--- src/rtl/if_fetch_stage.sv ---
// Instruction-fetch stage: owns the PC, pre-decodes JAL/B-type words for prediction and
// accepts EX redirects. Define IF_BHT_EN for a 2-bit BHT; otherwise B-types use static BTFN.
module if_fetch_stage #(
  parameter logic [31:0] RESET_PC  = 32'h0000_0000,
  parameter int          BHT_IDX_W = 6
) (
  input  logic        clk,
  input  logic        reset,
  input  logic [31:0] inst_mem_read_data,
  input  logic        EX_flush,
  input  logic [31:0] EX_redirect_pc,
  input  logic        EX_MEM_stall,
  input  logic        EX_branch_valid,
  input  logic [31:0] EX_branch_pc,
  input  logic        EX_branch_taken,
  output logic [31:0] inst_mem_addr,
  output logic [31:0] IF_pc,
  output logic        IF_take,
  output logic [31:0] IF_pred_target
);

  localparam logic [6:0] OpBranch = 7'b1100011;
  localparam logic [6:0] OpJal    = 7'b1101111;

  logic [31:0] pc_q, pc_d;
  logic [31:0] predImm;
  logic        isBranch, isJal, branchTake;

  assign isBranch = (inst_mem_read_data[6:0] == OpBranch);
  assign isJal    = (inst_mem_read_data[6:0] == OpJal);

  always_comb begin
    predImm = 32'd0;
    if (isBranch)
      predImm = {{19{inst_mem_read_data[31]}}, inst_mem_read_data[31], inst_mem_read_data[7],
                 inst_mem_read_data[30:25], inst_mem_read_data[11:8], 1'b0};
    else if (isJal)
      predImm = {{11{inst_mem_read_data[31]}}, inst_mem_read_data[31], inst_mem_read_data[19:12],
                 inst_mem_read_data[20], inst_mem_read_data[30:21], 1'b0};
  end

`ifdef IF_BHT_EN
  localparam int BhtN = 1 << BHT_IDX_W;

  logic [1:0]           bht_q [BhtN];
  logic [1:0]           bht_d;
  logic [BHT_IDX_W-1:0] lookupIdx, updateIdx;
  logic                 unused_ok;

  assign lookupIdx  = pc_q[BHT_IDX_W+1:2];
  assign updateIdx  = EX_branch_pc[BHT_IDX_W+1:2];
  assign branchTake = bht_q[lookupIdx][1];
  assign unused_ok  = ^{EX_redirect_pc[1:0], EX_branch_pc};

  // Saturating 2-bit counter step for the entry named by the resolving branch
  always_comb begin
    bht_d = bht_q[updateIdx];
    if (EX_branch_taken && bht_q[updateIdx] != 2'b11)
      bht_d = bht_q[updateIdx] + 2'b01;
    else if (!EX_branch_taken && bht_q[updateIdx] != 2'b00)
      bht_d = bht_q[updateIdx] - 2'b01;
  end

  always_ff @(posedge clk or posedge reset) begin
    if (reset) begin
      for (int i = 0; i < BhtN; i++)
        bht_q[i] <= 2'b01;
    end else if (EX_branch_valid) begin
      bht_q[updateIdx] <= bht_d;
    end
  end
`else
  logic unused_ok;

  // Backward branches (negative offset) predicted taken, forward not-taken
  assign branchTake = predImm[31];
  assign unused_ok  = ^{EX_redirect_pc[1:0], EX_branch_valid, EX_branch_pc, EX_branch_taken};
`endif

  assign IF_take        = isJal | (isBranch & branchTake);
  assign IF_pred_target = pc_q + predImm;
  assign inst_mem_addr  = pc_q;
  assign IF_pc          = pc_q;

  // Flush beats stall: a redirect must land even while the pipe is frozen
  always_comb begin
    if (EX_flush)
      pc_d = {EX_redirect_pc[31:2], 2'b00};
    else if (EX_MEM_stall)
      pc_d = pc_q;
    else if (IF_take)
      pc_d = IF_pred_target;
    else
      pc_d = pc_q + 32'd4;
  end

  always_ff @(posedge clk or posedge reset) begin
    if (reset)
      pc_q <= RESET_PC;
    else
      pc_q <= pc_d;
  end

endmodule

--- config.mk ---
export PLATFORM = ihp-sg13g2
export DESIGN_NAME = if_fetch_stage
export DESIGN_NICKNAME = d
export VERILOG_FILES = /design/src/rtl/if_fetch_stage.sv
export SDC_FILE = /design/constraint.sdc
export NUM_CORES = 1
export LEC_CHECK = 0
export BUFFER_PORTS_ARGS = -buffer_cell sg13g2_buf_2
export CAP_MARGIN = 20
export CORE_MARGIN = 24
export CORE_UTILIZATION = 59
export CTS_BUF_LIST = sg13g2_buf_8
export CTS_CLUSTER_SIZE = 4
export DETAILED_ROUTE_END_ITERATION = 10
export PLACE_DENSITY = 0.92
export RECOVER_POWER = 100
export SLEW_MARGIN = 20
export SYNTH_ARGS = -nofsm -noshare
export SYNTH_HDL_FRONTEND = slang
export SYNTH_SLANG_ARGS = --single-unit
--- constraint.sdc ---
create_clock -name clk -period 4.57 [get_ports clk]
set_input_delay 0.914 -clock clk [delete_from_list [all_inputs] [get_ports clk]]
set_output_delay 0.914 -clock clk [all_outputs]
set_load 0.05 [all_outputs]
==> metrics <==
status complete, no violations; TritonRoute pass-1 iters 4; overall track demand over capacity in global routing 11.86%; setup skew after layout 2.944 ps; total power 1.117 mW; clk buf depth 2; Buffers on Ports 159; Sinks on Clock Net 31; CP startpoint kind input pin; max-fanout violation count 0; hold path start IF_pc[1]; Area Growth Syn to Fin 13.35%; final hold slack 392.3 ps; leak pwr 312.5 nW; FF-to-FF End IF_pc[27]; Iteration-0 DRC Markers 704; fraction of layout cells with a size suffix above 1 13.61%; post_cts resized 0; area share of the largest cell type after synthesis 17.30%; Starting Density 61.47%; Largest register FFs 31; Critical Path RT 3660 ps; Worst Reg-to-Reg Cells 14; initial antenna violation count 0; synth top area cells dfrbpq_1 17%, xnor2_1 7.3%, o21ai_1 7.1%; H-tree depth 3; DIE AREA 28900 sq um; routed len/inst 28.65 microns; Max IR drop VDD 7.030 mV; actual slew at the worst max-slew pin 518.5 ps; number of core rows 31; placed cell count 901; Slew Limit Fails 0; Die Ht 170 microns; Final ANT Viol Nets 0; hold endpoint IF_pc[1]; Hold Path Cell Cnt 2; root buf cell buf_8; Worst setup EP type output port; # hold bufs at CTS 0; core area 14290 sq um; post-route insts no fill 911; largest net degree at the start of global routing 9; # Taps 0; Worst Path Class, Setup in2out; flop2flop setup slack 2020 ps; vias in the first global route 5828; #FFs+latches synth 31; min Tclk post-route 4378 ps; synthesized area 8782 sq um; dominant synthesized flop cell dfrbpq_1; Max Cap Viol 0; number of vias per cell 6.960; synth unique cells 39; GP Congestion 0.6084; Synth Instances 768; vias 6341; hold violation count in the final report 0; PD cells 112.2 nW/um^2; worst rel slew slack 79.32%; # IOs 199; Yosys warning total 1; die width 170 microns; Post-Syn Area per Cell 11.43 sq um; HP Class reg2reg; worst-path fanout max 7; sequential area share after synthesis 17.30%; endpoints failing setup 0; fin util 69.67%; post-CTS setup-driven buffer insertion count 0; hpwl dp 21720 microns; global route total overflow 0; CP arrival 3460 ps; TritonCTS clock tree done; Routed Wire Length 26100 microns; worst skew pair latency 170 ps; Worst R2R Start IF_pc[14]; drc violations 0; Fmax achieved 228.4 MHz; first-pass GRT wire length 39780 microns; final period utilization 95.81%; CTS buffer count 9; cell taking the most area after synthesis dfrbpq_1; NumNets Final 1014; Reg clk slew, reported paths 30 ps; # diodes 0
final cells by class:
class | instances | area (sq um)
tie | 3 | 21.77
clock buffer | 9 | 212.3
multi-input combinational | 588 | 6076
sequential | 31 | 1519
fill | 800 | 4333
clock inverter | 1 | 5.443
inverter | 45 | 244.9
timing repair buffer | 234 | 1874
placed cells by master, fill, tap and decap left out, drive strengths merged:
cell type and instances:
nor2b 13, buf 243, and2 23, a21o 20, or2 11, nor4 22, and4 3, a221oi 24
o21ai 69, nand3 31, nor3 27, nand3b 13, tielo 3, nand4 6, nand2b 11, and3 7
or3 3, or4 4, nand2 62, mux2 19, dfrbpq 31, xor2 8, inv 46, nor2 68
a22oi 30, xnor2 44, a21oi 70
synth_stat cells, types with 10 or more instances:
master     n
nand3_1   31
a21o_1    20
a221oi_1  24
nand3b_1  13
nor2b_1   13
xnor2_1   44
mux2_1    17
inv_1     45
nand2_1   62
a21oi_1   64
nand2b_1  11
buf_1     79
nor3_1    24
dfrbpq_1  31
buf_4     10
a22oi_1   30
o21ai_1   69
nor2_1    67
buf_2     10
and2_1    23
nor4_1    20
power breakdown:
group / total (mW) / internal [mW] / switching (mW)
clock network: 0.224 / 0.145 / 0.0788
registers: 0.426 / 0.396 / 0.0295
logic: 0.467 / 0.133 / 0.334
kinds of logic (layout without fill, tap and decap cells):
logic type / count (synthesis) / in the layout / share of synthesized area (%)
DFF: 31 / 31 / 17.30
other: 1 / 3 / 0.08266
and+or+nand+nor: 304 / 304 / 31.29
AOI/OAI and AO/OA: 213 / 213 / 25.30
buffers and inverters: 148 / 289 / 13.47
xor gates and xnor gates: 52 / 52 / 8.596
muxes: 19 / 19 / 3.967
routing by layer:
metal	vias up	track usage [%]	wire length, microns
Metal1	2960	-	-
Metal2	2865	30.80	12480
Metal3	510	17.07	10860
Metal4	6	1.299	2707
Metal5	-	0	50
how the worst max path moves through the flow:
stage	from	endpoint	depth (start not counted)
5_1_grt	inst_mem_read_data[4]	IF_pred_target[29]	15
3_5_place_dp	inst_mem_read_data[4]	IF_pred_target[28]	14
3_3_place_gp	inst_mem_read_data[4]	IF_pred_target[28]	14
2_1_floorplan	inst_mem_read_data[3]	IF_pred_target[29]	13
4_1_cts	inst_mem_read_data[4]	IF_pred_target[29]	14
6_report	inst_mem_read_data[4]	IF_pred_target[29]	15
stage by stage:
stage                     instance area [sq um]  setup slack, ps  TNS [ps]
final                                      9954            191.6         0
after global routing                       9954           -7.404    -7.404
after CTS                                 10060            235.3         0
after detailed placement                   9845            268.6         0
after global placement                     9845            406.9         0
after floorplan                            8796            741.6         0
critical path: stages:
cell and delay (ps):
buf_2 50, nand3b_1 300, buf_1 170, nor4_1 170
xnor2_1 180, nor4_2 170, o21ai_1 150, a21oi_2 160
a21oi_2 90, nor4_2 190, buf_1 220, and2_1 210
a22oi_1 190, xnor2_1 120, buf_2 170
(Power assumes the default switching activity.)
